This run uses the ASAP7 PDK with modified .lib files. The gates' delay, capacitance and power values were changed, so the results differ from those of the original ASAP7. The other PDK files (.lef, .gds, wire RC) are unchanged.

File: src/rtl/latch_vector_sequencer.sv
// Sweeps all 16 {D,E,S,R} codes into a latch under test and collects Q samples.
// Optional SEQ_CHECK_EN adds a registered compare of the result against exp_mask.
module latch_vector_sequencer #(
    parameter int HOLD_CYCLES = 100,
    parameter int HOLD_W      = 8
) (
    input  logic        clk,
    input  logic        rst,
    input  logic        start,
    input  logic        abort,
    output logic        lat_d,
    output logic        lat_e,
    output logic        lat_s,
    output logic        lat_r,
    input  logic        lat_q,
    output logic        busy,
    output logic        done,
    output logic [15:0] result,
    input  logic [15:0] exp_mask,
    output logic [4:0]  mismatch_cnt,
    output logic        err
);

    localparam logic [1:0] S_IDLE  = 2'd0;
    localparam logic [1:0] S_DRIVE = 2'd1;
    localparam logic [1:0] S_DONE  = 2'd2;

    localparam logic [HOLD_W-1:0] HOLD_LAST = HOLD_W'(HOLD_CYCLES - 1);

    logic [1:0]        state;
    logic [3:0]        code;
    logic [3:0]        drv;
    logic [HOLD_W-1:0] cnt;
    logic              hold_end;
    logic              accept;

    assign hold_end = (cnt == HOLD_LAST);
    assign accept   = (state == S_IDLE) && start && !abort;

    assign {lat_d, lat_e, lat_s, lat_r} = drv;

    always_ff @(posedge clk or posedge rst) begin
        if (rst) begin
            state  <= S_IDLE;
            code   <= 4'd0;
            drv    <= 4'd0;
            cnt    <= '0;
            busy   <= 1'b0;
            done   <= 1'b0;
            result <= 16'h0000;
        end else begin
            done <= 1'b0;
            unique case (state)
                S_IDLE: begin
                    if (accept) begin
                        state  <= S_DRIVE;
                        code   <= 4'd0;
                        drv    <= 4'd0;
                        cnt    <= '0;
                        busy   <= 1'b1;
                        result <= 16'h0000;
                    end
                end
                S_DRIVE: begin
                    // abort wins over a capture landing on the same edge
                    if (abort) begin
                        state <= S_IDLE;
                        drv   <= 4'd0;
                        busy  <= 1'b0;
                    end else if (hold_end) begin
                        result[code] <= lat_q;
                        cnt          <= '0;
                        if (code == 4'hF) begin
                            state <= S_DONE;
                            drv   <= 4'd0;
                            busy  <= 1'b0;
                            done  <= 1'b1;
                        end else begin
                            code <= code + 4'd1;
                            drv  <= code + 4'd1;
                        end
                    end else begin
                        cnt <= cnt + 1'b1;
                    end
                end
                S_DONE: begin
                    state <= S_IDLE;
                end
                default: begin
                    state <= S_IDLE;
                    drv   <= 4'd0;
                    busy  <= 1'b0;
                end
            endcase
        end
    end

`ifdef SEQ_CHECK_EN
    logic [15:0] diff;
    logic [4:0]  pop;

    assign diff = result ^ exp_mask;

    always_comb begin
        pop = 5'd0;
        for (int i = 0; i < 16; i++) begin
            pop = pop + 5'(diff[i]);
        end
    end

    always_ff @(posedge clk or posedge rst) begin
        if (rst) begin
            mismatch_cnt <= 5'd0;
            err          <= 1'b0;
        end else if (accept) begin
            mismatch_cnt <= 5'd0;
            err          <= 1'b0;
        end else if (state == S_DONE) begin
            mismatch_cnt <= pop;
            err          <= (pop != 5'd0);
        end
    end
`else
    logic unused_exp;
    assign unused_exp   = ^exp_mask;
    assign mismatch_cnt = 5'd0;
    assign err          = 1'b0;
`endif

endmodule

File: config.mk
export PLATFORM = asap7
export DESIGN_NAME = latch_vector_sequencer
export DESIGN_NICKNAME = d
export VERILOG_FILES = /design/src/rtl/latch_vector_sequencer.sv
export SDC_FILE = /design/constraint.sdc
export NUM_CORES = 1
export LEC_CHECK = 0
export BC_NLDM_LIB_FILES = /design/modified/asap7sc7p5t_AO_RVT_FF_nldm_211120.lib /design/modified/asap7sc7p5t_INVBUF_RVT_FF_nldm_220122.lib /design/modified/asap7sc7p5t_OA_RVT_FF_nldm_211120.lib /design/modified/asap7sc7p5t_SIMPLE_RVT_FF_nldm_211120.lib /design/modified/asap7sc7p5t_SEQ_RVT_FF_nldm_220123.lib
export BUFFER_PORTS_ARGS = -buffer_cell BUFx2_ASAP7_75t_R
export CORE_MARGIN = 1
export CORE_UTILIZATION = 45
export CORNER = BC
export DETAILED_ROUTE_END_ITERATION = 8
export GPL_ROUTABILITY_DRIVEN = 0
export HOLD_SLACK_MARGIN = 5.0
export PLACE_DENSITY = 0.68
export SYNTH_ARGS = -nofsm -noshare
export SYNTH_HDL_FRONTEND = slang
export SYNTH_SLANG_ARGS = --single-unit
File: constraint.sdc
# times in ps, capacitances in fF
create_clock -name clk -period 250 [get_ports clk]
set_clock_uncertainty 20 [all_clocks]
set_input_delay 12.5 -clock clk [delete_from_list [all_inputs] [get_ports clk]]
set_output_delay 12.5 -clock clk [all_outputs]
set_load 1 [all_outputs]
File: asap7_excerpts/config.mk
# From asap7/config.mk (excerpt)
# The design's config.mk overrides what is set with ?=.
export DONT_USE_CELLS          = *x1p*_ASAP7* *xp*_ASAP7*
export DONT_USE_CELLS          += SDF* ICG*
export IO_PLACER_H             ?= M4
export IO_PLACER_V             ?= M5
export PLACE_DENSITY ?= 0.60
export MIN_ROUTING_LAYER       ?= M2
export MIN_CLK_ROUTING_LAYER   ?= M4
export MAX_ROUTING_LAYER       ?= M7
File: asap7_excerpts/tech.lef
# From asap7/lef/asap7_tech_1x_201209.lef (excerpt)
LAYER M1
  TYPE ROUTING ;
  DIRECTION VERTICAL ;
  PITCH 0.036 ;
  WIDTH 0.018 ;
END M1
LAYER M2
  TYPE ROUTING ;
  DIRECTION HORIZONTAL ;
  WIDTH 0.018 ;
  PITCH 0.045 0.036 ;
END M2
LAYER M3
  TYPE ROUTING ;
  DIRECTION VERTICAL ;
  PITCH 0.036 ;
  WIDTH 0.018 ;
END M3
LAYER M4
  TYPE ROUTING ;
  DIRECTION HORIZONTAL ;
  PITCH 0.048 ;
  WIDTH 0.024 ;
END M4
LAYER M5
  TYPE ROUTING ;
  DIRECTION VERTICAL ;
  PITCH 0.048 ;
  WIDTH 0.024 ;
END M5
LAYER M6
  TYPE ROUTING ;
  DIRECTION HORIZONTAL ;
  PITCH 0.064 ;
  WIDTH 0.032 ;
END M6
LAYER M7
  TYPE ROUTING ;
  DIRECTION VERTICAL ;
  PITCH 0.064 ;
  WIDTH 0.032 ;
  TYPE ROUTING ;
  DIRECTION VERTICAL ;
END M7
# From asap7/lef/asap7sc7p5t_28_R_1x_220121a.lef (excerpt)
SITE asap7sc7p5t
  CLASS CORE ;
  SIZE 0.054 BY 0.270 ;
END asap7sc7p5t
File: asap7_excerpts/setRC.tcl
# From asap7/setRC.tcl (excerpt)
# kohm/um and fF/um, for estimates until the routed wires are extracted.
set_layer_rc -layer M2 -resistance 4.62311E-02 -capacitance 1.84542E-01
set_layer_rc -layer M3 -resistance 3.63251E-02 -capacitance 1.53955E-01
set_layer_rc -layer M4 -resistance 2.03083E-02 -capacitance 1.89434E-01
set_layer_rc -layer M5 -resistance 1.93005E-02 -capacitance 1.71593E-01
set_layer_rc -layer M6 -resistance 1.18619E-02 -capacitance 1.76146E-01
set_layer_rc -layer M7 -resistance 1.25311E-02 -capacitance 1.47030E-01
set_wire_rc -signal -resistance 3.23151E-02 -capacitance 1.73323E-01
set_wire_rc -clock -resistance 5.13971E-02 -capacitance 1.44549E-01
File: asap7_excerpts/modified/cells.lib
/* modified .lib: these are not the original PDK's values */
/* An excerpt, not the whole library; the values are the modified ones that the flow read. Cells:
   for some kinds of gate, the type with the most instances after synthesis of the first run. Some
   cells of the worst setup path after synthesis of the first run are included. Some of that path's
   arcs have their delay table, with only the index points near the path's slews and loads. Of an
   arc's conditions, only those that set its delay on the path are kept. The other tables are
   samples, cut to their first index points. Units and nominal conditions, the same in each file,
   are given once. Other cells, attributes and tables are omitted. */
/* /design/modified/asap7sc7p5t_AO_RVT_FF_nldm_211120.lib (modified) */
library (asap7sc7p5t_AO_RVT_FF_nldm_211120) {
  delay_model : table_lookup;
  capacitive_load_unit (1,ff);
  leakage_power_unit : "1pW";
  time_unit : "1ps";
  voltage_unit : "1V";
  nom_voltage : 0.77;
  lu_table_template (delay_template_7x7_x1) {
    variable_1 : input_net_transition;
    variable_2 : total_output_net_capacitance;
  }
  cell (AO21x1_ASAP7_75t_R) {
    area : 0.08748;
    leakage_power () {
      value : 57.4106;
    }
    pin (Y) {
      direction : output;
      function : "(A1 * A2) + (B)";
      max_capacitance : 46.08;
    }
    pin (A1) {
      direction : input;
      capacitance : 0.719209;
    }
    pin (A2) {
      direction : input;
      capacitance : 0.735641;
    }
    pin (B) {
      direction : input;
      capacitance : 0.735977;
    }
  }
  cell (AO22x2_ASAP7_75t_R) {
    area : 0.1458;
    pin (Y) {
      direction : output;
      function : "(A1 * A2) + (B1 * B2)";
      max_capacitance : 92.16;
      timing () {
        related_pin : "A2";
        timing_sense : positive_unate;
        timing_type : combinational;
        when : "(A1 * !B1 * !B2)";
        cell_rise (delay_template_7x7_x1) {
          index_1 ("5, 10, 20, 40");
          index_2 ("1.44, 2.88");
          values ( \
            "17.6844, 20.373", \
            "19.2152, 21.9031", \
            "22.2509, 24.8855", \
            "26.8689, 29.5839" \
          );
        }
      }
    }
    pin (A1) {
      direction : input;
      capacitance : 0.664337;
    }
    pin (A2) {
      direction : input;
      capacitance : 0.722034;
    }
    pin (B1) {
      direction : input;
      capacitance : 0.706882;
    }
    pin (B2) {
      direction : input;
      capacitance : 0.752569;
    }
  }
}
/* /design/modified/asap7sc7p5t_INVBUF_RVT_FF_nldm_220122.lib (modified) */
library (asap7sc7p5t_INVBUF_RVT_FF_nldm_211120) {
  lu_table_template (delay_template_7x7_x1) {
    variable_1 : input_net_transition;
    variable_2 : total_output_net_capacitance;
  }
  power_lut_template (power_template_7x7_x1) {
    variable_1 : input_transition_time;
    variable_2 : total_output_net_capacitance;
  }
  cell (BUFx2_ASAP7_75t_R) {
    area : 0.0729;
    leakage_power () {
      value : 54.7965;
    }
    pin (Y) {
      direction : output;
      function : "A";
      max_capacitance : 92.16;
    }
    pin (A) {
      direction : input;
      capacitance : 0.467404;
    }
  }
  cell (BUFx6f_ASAP7_75t_R) {
    area : 0.1458;
    pin (Y) {
      direction : output;
      function : "A";
      max_capacitance : 184.32;
      timing () {
        related_pin : "A";
        timing_sense : positive_unate;
        timing_type : combinational;
        cell_rise (delay_template_7x7_x1) {
          index_1 ("20, 40");
          index_2 ("2.88, 5.76, 11.52");
          values ( \
            "19.113, 21.2501, 24.9059", \
            "23.4545, 25.6515, 29.3989" \
          );
        }
      }
    }
    pin (A) {
      direction : input;
      capacitance : 1.07986;
    }
  }
  cell (INVx1_ASAP7_75t_R) {
    area : 0.04374;
    leakage_power () {
      value : 27.7238;
    }
    pin (Y) {
      direction : output;
      function : "!A";
      max_capacitance : 46.08;
      timing () {
        related_pin : "A";
        timing_sense : negative_unate;
        timing_type : combinational;
        cell_rise (delay_template_7x7_x1) {
          index_1 ("5, 10");
          index_2 ("0.72, 1.44, 2.88");
          values ( \
            "3.96401, 5.47127, 8.42272", \
            "5.09206, 6.75476, 9.69291" \
          );
        }
      }
      internal_power () {
        related_pin : "A";
        rise_power (power_template_7x7_x1) {
          index_1 ("5, 10, 20");
          index_2 ("0.72, 1.44, 2.88");
          values ( \
            "0.099913, 0.102901, 0.105353", \
            "0.096199, 0.0979974, 0.0998176", \
            "0.0974963, 0.098199, 0.0987853" \
          );
        }
      }
    }
    pin (A) {
      direction : input;
      capacitance : 0.546973;
    }
  }
}
/* /design/modified/asap7sc7p5t_OA_RVT_FF_nldm_211120.lib (modified) */
library (asap7sc7p5t_OA_RVT_FF_nldm_211120) {
  lu_table_template (delay_template_7x7_x1) {
    variable_1 : input_net_transition;
    variable_2 : total_output_net_capacitance;
  }
  cell (OA211x2_ASAP7_75t_R) {
    area : 0.11664;
    leakage_power () {
      value : 54.935;
    }
    pin (Y) {
      direction : output;
      function : "(A1 * B * C) + (A2 * B * C)";
      max_capacitance : 92.16;
      timing () {
        related_pin : "A1";
        timing_sense : positive_unate;
        timing_type : combinational;
        cell_rise (delay_template_7x7_x1) {
          index_1 ("5, 10, 20");
          index_2 ("1.44, 2.88, 5.76");
          values ( \
            "19.1654, 22.0211, 26.7375", \
            "20.5709, 23.3318, 28.071", \
            "23.277, 26.1049, 30.8262" \
          );
        }
      }
    }
    pin (A1) {
      direction : input;
      capacitance : 0.514108;
    }
    pin (A2) {
      direction : input;
      capacitance : 0.541898;
    }
    pin (B) {
      direction : input;
      capacitance : 0.415166;
    }
    pin (C) {
      direction : input;
      capacitance : 0.424898;
    }
  }
}
/* /design/modified/asap7sc7p5t_SIMPLE_RVT_FF_nldm_211120.lib (modified) */
library (asap7sc7p5t_SIMPLE_RVT_FF_nldm_250407) {
  lu_table_template (delay_template_7x7) {
    variable_1 : input_net_transition;
    variable_2 : total_output_net_capacitance;
  }
  power_lut_template (power_template_7x7) {
    variable_1 : input_transition_time;
    variable_2 : total_output_net_capacitance;
  }
  cell (AND2x2_ASAP7_75t_R) {
    area : 0.08748;
    cell_leakage_power : 63.9726;
    leakage_power () {
      value : 63.9726;
    }
    pin (Y) {
      direction : output;
      function : "(A * B)";
      max_capacitance : 92.16;
      timing () {
        related_pin : "A";
        timing_sense : positive_unate;
        timing_type : combinational;
        cell_rise (delay_template_7x7) {
          index_1 ("20, 40, 80");
          index_2 ("1.44, 2.88, 5.76");
          values ( \
            "22.7738, 26.0765, 31.7582", \
            "26.064, 29.4319, 35.2145", \
            "30.5032, 33.9801, 39.8465" \
          );
        }
      }
      internal_power () {
        related_pin : "B";
        rise_power (power_template_7x7) {
          index_1 ("5, 10");
          index_2 ("1.44, 2.88, 5.76");
          values ( \
            "0.594798, 0.614661, 0.633779", \
            "0.585804, 0.603166, 0.624218" \
          );
        }
      }
    }
    pin (A) {
      direction : input;
      capacitance : 0.463732;
    }
    pin (B) {
      direction : input;
      capacitance : 0.473149;
    }
  }
  cell (AND3x4_ASAP7_75t_R) {
    area : 0.20412;
    pin (Y) {
      direction : output;
      function : "(A * B * C)";
      max_capacitance : 184.32;
      timing () {
        related_pin : "A";
        timing_sense : positive_unate;
        timing_type : combinational;
        cell_rise (delay_template_7x7) {
          index_1 ("5, 10, 20");
          index_2 ("2.88, 5.76, 11.52");
          values ( \
            "24.7675, 28.6352, 35.0559", \
            "26.5617, 30.4276, 36.8414", \
            "30.1875, 34.0377, 40.4462" \
          );
        }
      }
    }
    pin (A) {
      direction : input;
      capacitance : 0.889913;
    }
    pin (B) {
      direction : input;
      capacitance : 0.853382;
    }
    pin (C) {
      direction : input;
      capacitance : 0.882476;
    }
  }
  cell (AND5x2_ASAP7_75t_R) {
    area : 0.2916;
    pin (Y) {
      direction : output;
      function : "(A * B * C * D * E)";
      max_capacitance : 368.64;
      timing () {
        related_pin : "E";
        timing_sense : positive_unate;
        timing_type : combinational;
        cell_rise (delay_template_7x7) {
          index_1 ("5, 10");
          index_2 ("5.76, 11.52");
          values ( \
            "47.0294, 58.933", \
            "48.1001, 60.0082" \
          );
        }
      }
    }
    pin (A) {
      direction : input;
      capacitance : 0.891037;
    }
    pin (B) {
      direction : input;
      capacitance : 0.851652;
    }
    pin (C) {
      direction : input;
      capacitance : 0.87772;
    }
    pin (D) {
      direction : input;
      capacitance : 0.850414;
    }
    pin (E) {
      direction : input;
      capacitance : 0.840803;
    }
  }
  cell (NAND2x1_ASAP7_75t_R) {
    area : 0.08748;
    cell_leakage_power : 38.7021;
    leakage_power () {
      value : 38.7021;
    }
    pin (Y) {
      direction : output;
      function : "(!A) + (!B)";
      max_capacitance : 46.08;
      timing () {
        related_pin : "A";
        timing_sense : negative_unate;
        timing_type : combinational;
        cell_rise (delay_template_7x7) {
          index_1 ("5, 10");
          index_2 ("0.72, 1.44");
          values ( \
            "9.69368, 12.1965", \
            "11.7425, 14.2603" \
          );
        }
      }
    }
    pin (A) {
      direction : input;
      capacitance : 0.841604;
    }
    pin (B) {
      direction : input;
      capacitance : 0.842829;
    }
  }
  cell (NOR2x1_ASAP7_75t_R) {
    area : 0.08748;
    cell_leakage_power : 42.6618;
    leakage_power () {
      value : 42.6618;
    }
    pin (Y) {
      direction : output;
      function : "(!A * !B)";
      max_capacitance : 46.08;
      timing () {
        related_pin : "A";
        timing_sense : negative_unate;
        timing_type : combinational;
        cell_rise (delay_template_7x7) {
          index_1 ("5, 10");
          index_2 ("0.72, 1.44, 2.88");
          values ( \
            "7.61952, 9.74092, 13.8901", \
            "8.98815, 11.1773, 15.3472" \
          );
        }
      }
    }
    pin (A) {
      direction : input;
      capacitance : 1.20928;
    }
    pin (B) {
      direction : input;
      capacitance : 1.22565;
    }
  }
  cell (OR4x1_ASAP7_75t_R) {
    area : 0.10206;
    cell_leakage_power : 43.0228;
    leakage_power () {
      value : 43.0228;
    }
    pin (Y) {
      direction : output;
      function : "(A) + (B) + (C) + (D)";
      max_capacitance : 46.08;
      timing () {
        related_pin : "A";
        timing_sense : positive_unate;
        timing_type : combinational;
        cell_rise (delay_template_7x7) {
          index_1 ("5, 10, 20");
          index_2 ("0.72, 1.44, 2.88");
          values ( \
            "7.04837, 8.50367, 11.233", \
            "8.05546, 9.51251, 12.2498", \
            "9.4437, 10.9298, 13.6904" \
          );
        }
      }
    }
    pin (A) {
      direction : input;
      capacitance : 0.630653;
    }
    pin (B) {
      direction : input;
      capacitance : 0.589099;
    }
    pin (C) {
      direction : input;
      capacitance : 0.587841;
    }
    pin (D) {
      direction : input;
      capacitance : 0.605225;
    }
  }
  cell (TIEHIx1_ASAP7_75t_R) {
    area : 0.04374;
    cell_leakage_power : 0.527556;
    leakage_power () {
      value : 0.527556;
    }
    pin (H) {
      direction : output;
      function : "1";
    }
  }
  cell (XNOR2x2_ASAP7_75t_R) {
    area : 0.16038;
    cell_leakage_power : 71.0079;
    leakage_power () {
      value : 71.0079;
    }
    pin (Y) {
      direction : output;
      function : "(A * B) + (!A * !B)";
      max_capacitance : 92.16;
      timing () {
        related_pin : "A";
        timing_sense : non_unate;
        timing_type : combinational;
        cell_rise (delay_template_7x7) {
          index_1 ("5, 10, 20");
          index_2 ("1.44, 2.88");
          values ( \
            "14.9294, 16.5619", \
            "15.7613, 17.3977", \
            "17.2173, 18.8516" \
          );
        }
      }
    }
    pin (A) {
      direction : input;
      capacitance : 1.10388;
    }
    pin (B) {
      direction : input;
      capacitance : 1.03463;
    }
  }
}
/* /design/modified/asap7sc7p5t_SEQ_RVT_FF_nldm_220123.lib (modified) */
library (asap7sc7p5t_SEQ_RVT_FF_nldm_220123) {
  lu_table_template (delay_template_7x7) {
    variable_1 : input_net_transition;
    variable_2 : total_output_net_capacitance;
  }
  power_lut_template (passive_power_template_7x1) {
    variable_1 : input_transition_time;
  }
  cell (DFFASRHQNx1_ASAP7_75t_R) {
    area : 0.37908;
    leakage_power () {
      value : 167.79;
    }
    pin (QN) {
      direction : output;
      function : "IQN";
      max_capacitance : 46.08;
      timing () {
        related_pin : "CLK";
        timing_sense : non_unate;
        timing_type : rising_edge;
        cell_rise (delay_template_7x7) {
          index_1 ("5, 10, 20");
          index_2 ("1.44, 2.88, 5.76");
          values ( \
            "53.8328, 61.5862, 74.4579", \
            "55.8613, 63.6184, 76.4875", \
            "59.4632, 67.2197, 80.0927" \
          );
        }
      }
    }
    pin (CLK) {
      direction : input;
      capacitance : 0.412585;
      internal_power () {
        when : "(!D * !RESETN * !SETN * !QN)";
        rise_power (passive_power_template_7x1) {
          index_1 ("5, 10");
          values ( \
            "0.311085, 0.306584" \
          );
        }
      }
    }
    pin (D) {
      direction : input;
      capacitance : 0.511212;
    }
    pin (RESETN) {
      direction : input;
      capacitance : 0.658385;
    }
    pin (SETN) {
      direction : input;
      capacitance : 0.954857;
    }
    ff (IQN,IQNN) {
      clear : "!SETN";
      clocked_on : "CLK";
      next_state : "!D";
      preset : "!RESETN";
    }
  }
}
# results with the modified .lib
== Cells and area after synthesis of the first run, for the excerpt's cell types ==
{| class="wikitable"
|+ Cells by type
! cell !! count !! area (um^2)
|-
| DFFASRHQNx1 || 36 || 13.647
|-
| INVx1 || 33 || 1.443
|-
| AND2x2 || 26 || 2.274
|-
| BUFx2 || 16 || 1.166
|-
| OR4x1 || 14 || 1.429
|-
| AO21x1 || 12 || 1.050
|-
| NAND2x1 || 10 || 0.875
|-
| AO22x2 || 7 || 1.021
|-
| NOR2x1 || 6 || 0.525
|-
| BUFx6f || 3 || 0.437
|-
| AND3x4 || 2 || 0.408
|-
| OA211x2 || 2 || 0.233
|-
| AND5x2 || 1 || 0.292
|-
| XNOR2x2 || 1 || 0.160
|-
| TIEHIx1 || 1 || 0.044
|-
| types not in the excerpt (20) || 58 || 6.648
|-
| total || 228 || 31.653
|}

== Slew, load and delay along the worst setup path after synthesis of the first run ==
OpenSTA, ideal clock, no wires.

* Path type: register to register
* Launch clock arrival: 0.0 ps

{| class="wikitable"
|+ Arc by arc
! cell !! pins !! edges !! input slew (ps) !! output load (fF) !! arc delay (ps) !! arrival at the output (ps)
|-
| DFFASRHQNx1 || CLK -> QN || rise -> rise || 0.0 || 3.71 || 63.3 || 63.3
|-
| AND2x2 || A -> Y || rise -> rise || 42.8 || 0.84 || 25.0 || 88.2
|-
| AND5x2 || E -> Y || rise -> rise || 9.8 || 3.04 || 42.4 || 130.7
|-
| BUFx6f || A -> Y || rise -> rise || 22.1 || 6.19 || 22.0 || 152.7
|-
| AND3x4 || A -> Y || rise -> rise || 12.4 || 1.38 || 25.4 || 178.1
|-
| AO22x2 || A2 -> Y || rise -> rise || 10.9 || 0.51 || 17.7 || 195.8
|}

* Arrival: 195.8 ps
* Data required time: 210.5 ps
* Slack: 14.6 ps

# results with the modified .lib
==> metrics.csv, run 1 <==
metric,value,unit
CTS Buf Count,5,
Die Span Y,10.4,um
vias in the first global route,2205,
Logic pwr share,22.4,%
CTS tree,done,
post-synthesis sequential area ratio,43.1,%
Critical Path Source Type,flop,
Synth top area share,43.1,%
Tmin final,247,ps
final global-route overflow total,0,
DP HPWL,455,um
crit end category,flop,
share of layout cells above drive strength 1,37.3,%
first-pass GRT wire length,1.02,mm
Post-Route WL,616,um
status,completed,
Die W,10.4,um
CP Class,flop to flop,
Max Clock Freq,4.05,GHz
CTS root buf,BUFx2,
PwrDens,7880,mW/mm2
DR DRC count,0,
Setup WS pre-CTS,8.27,ps
Placeable Area,67.4,um2
setup repair after global routing missed its margin,no,
async set-reset flop share out of synthesis,100,%
Final Hold Fails,0,
gr usage total,7.25,%
"Clk Latency, worst-skew pair",46,ps
NetSw,101,uW
Sw Ratio,33.1,%
R2R Setup Slk,3,ps
Max Root-Sink Buffers,2,
Post-Syn Area,31.7,um2
num rows,30,
Max VDD drop,1.93,mV
"Data required, critical path",260,ps
Max-Cap Viols,0,
reg2reg end,drv[2],
Worst-path clk slew,26,ps
Initial Utilization,47.0,%
ant diodes,0,
FF-to-FF path depth,5,
top cell type by total area after synthesis,DFFASRHQNx1,
H-tree levels,2,
CTS resizes,0,
WL/cell,1.66,um
Slew HR,61.4,%
1st-iter DRT viols,29,
period utilization,98.7,%
Avg Inst Size Synth,0.139,um2
synth top area cells,"DFFASRHQNx1 43%, AND2x2 7.2%, INVx1 4.6%, OR4x1 4.5%, BUFx2 3.7%",
worst setup margin,3.37,ps
Worst Path Arrival,257,ps
DR vias,2320,
Post-synth top flop,DFFASRHQNx1,
vias per cell,6.25,
Static Leak,14.4,nW
P&R area growth vs syn,22.4,%
Pre-antenna DRT Iters,3,
internal cell power,204,uW
number of distinct library cells after synthesis,35,
ANT nets after route,0,
"Setup violations, final",0,
die footprint,108,um2
Yosys warnings,1,
worst hold path type,input port to asynchronous set/reset pin,
Seq pwr share,41.7,%
pin count of the biggest net entering global routing,37,
Post-Synthesis Cells,228,
clock power share,35.9,%
fillers,367,
reg2reg start,cnt[0],
Clock Sink Count,36,
Synth Register Bits,36,
Buffers on Ports,26,
TNS Setup,0,ps
CP max FO,11,
Final Net Count,332,
IO Count,49,
Final Slew Violations,0,
worst hold slack,6.24,ps
slew at the pin closest to its max-slew limit,124,ps
## layout by cell type, fill, tap and decap left out, types with 6 or more instances in the layout
| cell type | Yosys | layout |
|---|---|---|
| AO21x1 | 12 | 12 |
| AND3x1 | 8 | 8 |
| AND4x1 | 6 | 6 |
| OR5x1 | 9 | 9 |
| AO22x1 | 7 | 7 |
| OR4x1 | 14 | 14 |
| NAND2x1 | 10 | 10 |
| DFFASRHQNx1 | 36 | 36 |
| BUFx3 | 1 | 17 |
| NOR2x1 | 6 | 6 |
| TIEHIx1 | 1 | 36 |
| AO22x2 | 7 | 7 |
| INVx1 | 33 | 33 |
| TIELOx1 | 1 | 6 |
| AND2x2 | 26 | 26 |
| BUFx2 | 16 | 39 |
## stage by stage
step | power, mW | instances | cell area, um2 | utilization [%]
after CTS | 0.301 | 368 | 38.4 | 57.1
after global placement | 0.190 | 353 | 37.3 | 55.3
after global routing | 0.317 | 371 | 38.8 | 57.5
after detailed placement | 0.190 | 353 | 37.3 | 55.3
after floorplan | 0.180 | 268 | 33.4 | -
final | 0.305 | 371 | 38.8 | 57.5
## cell usage after synthesis, types with 2 or more instances
master,instances
OR5x1,9
AO21x2,4
BUFx2,16
DFFASRHQNx1,36
AND4x2,3
OA211x2,2
AND3x4,2
OR3x1,5
OR4x1,14
INVx1,33
NOR2x1,6
AO22x1,7
AND3x1,8
AND5x1,2
AND4x1,6
AO22x2,7
BUFx6f,3
NAND2x1,10
AOI211x1,2
OAI21x1,2
AND2x2,26
AO21x1,12
## per-layer routing
layer,global-route usage (%),routed length [um],vias up
M2,16.9,248,1261
M3,14.0,297,126
M4,2.49,55,22
M5,1.97,14,0
M1,-,-,911
M6,0,0,0
M7,0,0,-
## cell type report
cell class                      count  area (um2)  share of cell area, %
Clock buffer                        7       0.598                   1.54
Inverter                           33        1.44                   3.72
Multi-Input combinational cell    137        14.8                   38.1
Sequential cell                    36        13.6                   35.2
Tap cell                           60        1.75                   4.51
Tie cell                           42        1.84                   4.74
Timing Repair Buffer               56        4.69                   12.1
## state kept, by name (all words and copies together), names as in the netlist
register / flops
done: 1
cnt: 8
busy: 1
state: 2
result: 16
code: 4
drv: 4
## cell families after synthesis
group / count (synthesis) / synth area share [%]
compound gates: 40 / 15.6
xor+xnor: 2 / 1.01
buf+inv: 53 / 9.90
flops: 36 / 43.1
simple gates: 95 / 30.1
other cells: 2 / 0.276
## power groups by stage
stage	sequential [mW]	combinational, mW	clock (mW)
detailed placement	0.131	0.0586	0
global route	0.128	0.0721	0.117
finish	0.127	0.0685	0.109
CTS	0.127	0.0617	0.112
global placement	0.131	0.0584	0
floorplan	0.133	0.0471	0
## critical path: stages (launching register included)
cell	delay, ps
DFFASRHQNx1	71
NOR2x2	12
AND5x2	54
BUFx3	27
AND4x1	31
AO21x2	15
## timing repair
item	4_1_cts	5_1_grt
hold endpoints to repair	55	0
setup buffers	0	3
setup endpoints to repair	0	10
hold buffers	8	0
## how the worst max path moves through the flow
stage	start	to	slack [ps]	cells after the start
finish	cnt[0]	drv[2]	3	5
global route	cnt[1]	code[0]	0.4	5
CTS	cnt[0]	drv[3]	3	6
detailed placement	cnt[0]	drv[3]	8	6
global placement	cnt[1]	drv[2]	9	5
floorplan	cnt[2]	result[13]	15	5
Note: power is estimated with default switching activity, not from simulation.
==> inputs of run 2 (changes only) <==
--- a/config.mk
+++ b/config.mk
@@ -10,10 +10,12 @@
 export CORE_MARGIN = 1
 export CORE_UTILIZATION = 45
 export CORNER = BC
+export CTS_CLUSTER_DIAMETER = 8
 export DETAILED_ROUTE_END_ITERATION = 8
 export GPL_ROUTABILITY_DRIVEN = 0
 export HOLD_SLACK_MARGIN = 5.0
 export PLACE_DENSITY = 0.68
+export RECOVER_POWER = 100
 export SYNTH_ARGS = -nofsm -noshare
 export SYNTH_HDL_FRONTEND = slang
 export SYNTH_SLANG_ARGS = --single-unit
# results with the modified .lib
==> run 2 against run 1 <==
Compared with the run above:
- global-route usage is the same
- sequential share of layout area grew 0.066 points
- non-clock buffer count is the same
- fmax barely moved
- sequential power barely moved
- routed wire length increased by 0.16%
- total power is 0.24% lower
- flip-flop and latch count did not move
- critical path type unchanged
- critical endpoint unchanged
- clock power about the same
- cell count unchanged
- utilization is 0.11 points lower
==> metrics.csv, run 2 (synthesis gave the netlist of run 1 again) <==
metric,value,unit,change
vias per cell,6.27,,+0.22%
Final Hold Fails,0,,unchanged
Seq pwr share,41.8,%,about the same
Max VDD drop,1.92,mV,about the same
final global-route overflow total,0,,unchanged
Pre-antenna DRT Iters,3,,unchanged
GRT busiest layer,M2,,
gr usage total,7.25,%,unchanged
Max Root-Sink Buffers,2,,unchanged
Largest regs,"result x16, cnt x8",,
clock power share,35.9,%,about the same
ant diodes,0,,unchanged
IO Count,49,,unchanged
DR DRC count,0,,unchanged
Max-Cap Viols,0,,unchanged
CP max FO,11,,unchanged
WL/cell,1.66,um,+0.16%
Placeable Area,67.4,um2,unchanged
DP HPWL,455,um,unchanged
Die Span Y,10.4,um,unchanged
internal cell power,204,uW,-0.31%
CTS root buf,BUFx2,,
Post-Route WL,617,um,+0.16%
Clock Sink Count,36,,unchanged
pin count of the biggest net entering global routing,37,,unchanged
Max Clock Freq,4.05,GHz,about the same
1st-iter DRT viols,29,,unchanged
ANT nets after route,0,,unchanged
vias in the first global route,2205,,unchanged
Util after Layout,57.4,%,-0.11 points
NetSw,101,uW,about the same
most frequent cells in the layout,"40 x BUFx2, 36 x DFFASRHQNx1, 36 x TIEHIx1",,
CTS Buf Count,5,,unchanged
CP Class,flop to flop,,
PwrDens,7870,mW/mm2,about the same
Die W,10.4,um,unchanged
P&R area growth vs syn,22.2,%,
share of layout cells above drive strength 1,37.3,%,unchanged
grt M3 use,14.0,%,unchanged
fillers,367,,unchanged
Initial Utilization,47.0,%,unchanged
Logic pwr share,22.3,%,about the same
num rows,30,,unchanged
worst hold path type,input port to asynchronous set/reset pin,,
Area after DPL,37.3,um2,unchanged
Largest Register,result,,
max FFs per register,16,,unchanged
period utilization,98.7,%,about the same
Final Slew Violations,0,,unchanged
Buffers on Ports,26,,unchanged
M4 usage,2.49,%,unchanged
DR vias,2325,,+0.22%
"Setup violations, final",0,,unchanged
Tmin final,247,ps,-0.000340 ps
"Clk Latency, worst-skew pair",46,ps,about the same
final instance area,38.7,um2,-0.19%
CTS resizes,0,,unchanged
"Cell Count, Final, Fillers Out",371,,unchanged
Slew HR,61.4,%,unchanged
H-tree levels,2,,unchanged
"Data required, critical path",260,ps,about the same
setup repair after global routing missed its margin,no,,
slew at the pin closest to its max-slew limit,124,ps,unchanged
first-pass GRT wire length,1.02,mm,unchanged
Worst-path clk slew,26,ps,about the same
Static Leak,14.4,nW,-0.47%
"most common cell after layout, fill and taps aside",BUFx2,,
crit end category,flop,,
die footprint,108,um2,unchanged
Final Net Count,332,,unchanged
Sw Ratio,33.1,%,+0.049 points
status,completed,,
Cells after DPL,353,,unchanged
TNS Setup,0,ps,unchanged
worst hold slack,6.23,ps,-0.0112 ps
M2 Usage GRT,16.9,%,unchanged
Critical Path Source Type,flop,,
Worst Path Arrival,257,ps,about the same
CTS tree,done,,
==> run 2: path summary, 6_finish.rpt <==
check / startpoint / cells after the start / to / slack [ps]
max: cnt[0] / 5 / drv[2] / 3
min in group clk: abort / 6 / busy / 13
min: rst / 5 / cnt[2] / 6
min reg2reg: drv[1] / 2 / drv[1] / 35
max reg2reg: cnt[0] / 5 / drv[2] / 3
max in group asynchronous: rst / 5 / result[10] / 175
==> run 2: power groups by stage <==
stage	Combinational [mW]	Sequential, mW	Clock, mW
CTS	0.0617	0.127	0.112
global route	0.0715	0.128	0.117
finish	0.0678	0.127	0.109
detailed placement	0.0586	0.131	0
global placement	0.0584	0.131	0
floorplan	0.0471	0.133	0
==> run 2: final cells by class <==
| class | count | area [um2] | area share (%) |
|---|---|---|---|
| Clock buffer | 7 | 0.598 | 1.55 |
| Inverter | 33 | 1.44 | 3.73 |
| Multi-Input combinational cell | 137 | 14.8 | 38.2 |
| Sequential cell | 36 | 13.6 | 35.3 |
| Tap cell | 60 | 1.75 | 4.52 |
| Tie cell | 42 | 1.84 | 4.75 |
| Timing Repair Buffer | 56 | 4.62 | 11.9 |
==> run 2: critical path: stages, from the launching register on <==
cell	delay, ps
DFFASRHQNx1	71
NOR2x2	12
AND5x2	54
BUFx3	27
AND4x1	31
AO21x2	15
==> run 2: timing repair <==
| item | 4_1_cts | 5_1_grt |
|---|---|---|
| hold buffers | 8 | 0 |
| endpoints found under the hold margin | 55 | 0 |
| setup buffers | 0 | 3 |
| setup endpoints to repair | 0 | 10 |
==> run 2: metrics by stage <==
stage	setup WS [ps]	total power, mW
CTS	3.02	0.301
finish	3.37	0.305
detailed placement	8.27	0.190
floorplan	14.6	0.180
global route	0.440	0.317
global placement	9.10	0.190
==> run 2: routing by layer <==
metal	vias up	wire length, um
M5	0	14
M7	-	0
M1	911	-
M3	127	297
M6	0	0
M4	22	55
M2	1265	249
==> inputs of run 3 (changes only) <==
--- a/config.mk
+++ b/config.mk
@@ -8,13 +8,12 @@
 export BC_NLDM_LIB_FILES = /design/modified/asap7sc7p5t_AO_RVT_FF_nldm_211120.lib /design/modified/asap7sc7p5t_INVBUF_RVT_FF_nldm_220122.lib /design/modified/asap7sc7p5t_OA_RVT_FF_nldm_211120.lib /design/modified/asap7sc7p5t_SIMPLE_RVT_FF_nldm_211120.lib /design/modified/asap7sc7p5t_SEQ_RVT_FF_nldm_220123.lib
 export BUFFER_PORTS_ARGS = -buffer_cell BUFx2_ASAP7_75t_R
 export CORE_MARGIN = 1
-export CORE_UTILIZATION = 45
+export CORE_UTILIZATION = 30
 export CORNER = BC
 export CTS_CLUSTER_DIAMETER = 8
 export DETAILED_ROUTE_END_ITERATION = 8
 export GPL_ROUTABILITY_DRIVEN = 0
-export HOLD_SLACK_MARGIN = 5.0
-export PLACE_DENSITY = 0.68
+export HOLD_SLACK_MARGIN = 15.0
 export RECOVER_POWER = 100
 export SYNTH_ARGS = -nofsm -noshare
 export SYNTH_HDL_FRONTEND = slang
# results with the modified .lib
==> run 3 against run 2 <==
Compared with the run above:
- routed wire length grew 9.1%
- total power grew 15%
- register-to-register slack gained 6 ps
- global-route usage shrank 1.9 points
- cell area grew 1.8%
- first-iteration DRC count grew 100%
- largest cell class unchanged
==> metrics.csv, run 3 (synthesis gave the netlist of run 1 again) <==
metric,value,unit,change
status,completed,,
Worst Path Arrival,266,ps,+10 ps
DR DRC count,0,,unchanged
"most common cell after layout, fill and taps aside",BUFx2,,
fillers,535,,+46%
Power Total,352,uW,+15%
Critical Path Source Type,flop,,
CP max FO,14,,+3
die footprint,151,um2,+40%
Max Clock Freq,4.16,GHz,+2.5%
"Data required, critical path",276,ps,+16 ps
largest incremental delay on the critical path,77,ps,+6 ps
M4 Routed Length,55,um,unchanged
M2 WL,272,um,+9.2%
DR vias,2399,,+3.2%
1st-iter DRT viols,58,,+100%
max FFs per register,16,,unchanged
end point of the critical path,result[12],,
CP Class,flop to flop,,
final global-route overflow total,0,,unchanged
CTS Buf Count,5,,unchanged
Final Hold Fails,0,,unchanged
IO Count,49,,unchanged
period utilization,96.3,%,-2.4 points
Pre-antenna DRT Iters,3,,unchanged
num rows,37,,+23%
H-tree levels,2,,unchanged
Static Leak,14.2,nW,-1.3%
CTS root buf,BUFx2,,
Slew HR,60.8,%,-0.56 points
Initial Utilization,31.0,%,-16 points
WL/cell,1.73,um,+4.0%
worst hold slack,18.7,ps,+12.5 ps
"Clk Latency, worst-skew pair",47,ps,+2 ps
Tmin final,241,ps,-5.97 ps
share of layout cells above drive strength 1,37.8,%,+0.48 points
Max VDD drop,3.32,mV,+72%
CTS tree,done,,
reg2reg start,cnt[1],,
Critical Path Most Common Cell,OR5x1,,
ant diodes,0,,unchanged
FF-to-FF path depth,5,,unchanged
R2R Setup Slk,9,ps,+6 ps
PwrDens,8940,mW/mm2,+13%
P&R area growth vs syn,24.4,%,
Die Span Y,12.3,um,+18%
crit end category,flop,,
top routing layer in use,M5,,
Largest Register,result,,
gr usage total,5.34,%,-1.9 points
worst hold path type,input port to asynchronous set/reset pin,,
DP HPWL,469,um,+3.2%
"Setup violations, final",0,,unchanged
reg2reg end,result[12],,
pin count of the biggest net entering global routing,37,,unchanged
Final Slew Violations,0,,unchanged
Largest regs,"result x16, cnt x8",,
Util after Layout,38.6,%,-19 points
ANT nets after route,0,,unchanged
CP Cell Sequence,OR2x4 -> OR5x1 -> BUFx3 -> OR5x1 -> AO22x2,,
Die W,12.3,um,+18%
CP max stage cell,DFFASRHQNx1,,
slew at the pin closest to its max-slew limit,125,ps,+1.81 ps
Worst-path clk slew,30,ps,+4 ps
M3 WL,333,um,+12%
Placeable Area,102,um2,+51%
Post-Route WL,673,um,+9.1%
CP startpoint,cnt[1],,
most frequent cells in the layout,"48 x BUFx2, 36 x DFFASRHQNx1, 36 x TIEHIx1",,
setup repair after global routing missed its margin,no,,
Max-Cap Viols,0,,unchanged
TNS Setup,0,ps,unchanged
vias in the first global route,2249,,+2.0%
Buffers on Ports,26,,unchanged
first-pass GRT wire length,1.06,mm,+3.4%
vias per cell,6.17,,-1.6%
Max Root-Sink Buffers,2,,unchanged
Clock Sink Count,36,,unchanged
Final Net Count,335,,+0.90%
-- run 3: changes by cell type in the layout (fill, tap and decap cells not counted) --
cell    before  now
INVx5        0    1
BUFx12       0    2
BUFx4f       2    0
BUFx3       17   15
BUFx6f       4    0
BUFx2       40   48
AND5x1       2    3
-- run 3: routing by layer --
metal / vias up / track usage, %
M1: 922 / -
M2: 1332 / 12.6
M3: 126 / 10.9
M4: 19 / 1.65
M5: 0 / 0.852
M6: 0 / 0
M7: - / 0
-- run 3: timing repair --
item | in CTS | in global routing
pin swaps | 1 | 1
cloned | 0 | 1
setup endpoints to repair | 4 | 8
resized for setup | 0 | 0
hold buffers | 12 | 0
endpoints found under the hold margin | 69 | 0
setup buffers | 0 | 1
-- run 3: final cells by class --
cell class | count | area, um2 | share of cell area (%)
flip-flops and latches | 36 | 13.6 | 34.7
clock buffers | 7 | 0.831 | 2.11
inverters | 33 | 1.44 | 3.67
clock inverters | 1 | 0.102 | 0.259
tie cells | 42 | 1.84 | 4.67
repair buffers | 58 | 4.45 | 11.3
well taps | 74 | 2.16 | 5.48
multi-input cells | 138 | 14.9 | 37.9
-- run 3: power breakdown --
group          internal, mW  switching, mW  total, mW
sequential            0.123        0.00546      0.128
combinational        0.0297         0.0356     0.0653
clock                0.0884         0.0700      0.158
-- run 3: stage by stage --
stage	cells	worst slack, ps	area (um2)
floorplan	268	14.6	33.4
detailed placement	367	4.02	37.5
global route	389	3.81	39.4
finish	389	9.34	39.4
global placement	367	4.81	37.5
CTS	387	1.70	39.3
-- run 3: critical path, delay by kind of cell (launching register included) --
kind / cells / cell delay [ps]
DFF: 1 / 77
buffers and inverters: 1 / 34
AOI/OAI and AO/OA: 1 / 19
and+or+nand+nor: 3 / 85
-- run 3: worst min-delay path by stage --
stage	start	endpoint	slack [ps]	depth (start not counted)
2_1_floorplan	rst	busy	0.9	1
5_1_grt	start	cnt[4]	16	5
4_1_cts	start	cnt[4]	16	5
3_5_place_dp	rst	cnt[0]	25	2
3_3_place_gp	rst	state[0]	24	2
6_report	rst	cnt[1]	19	6
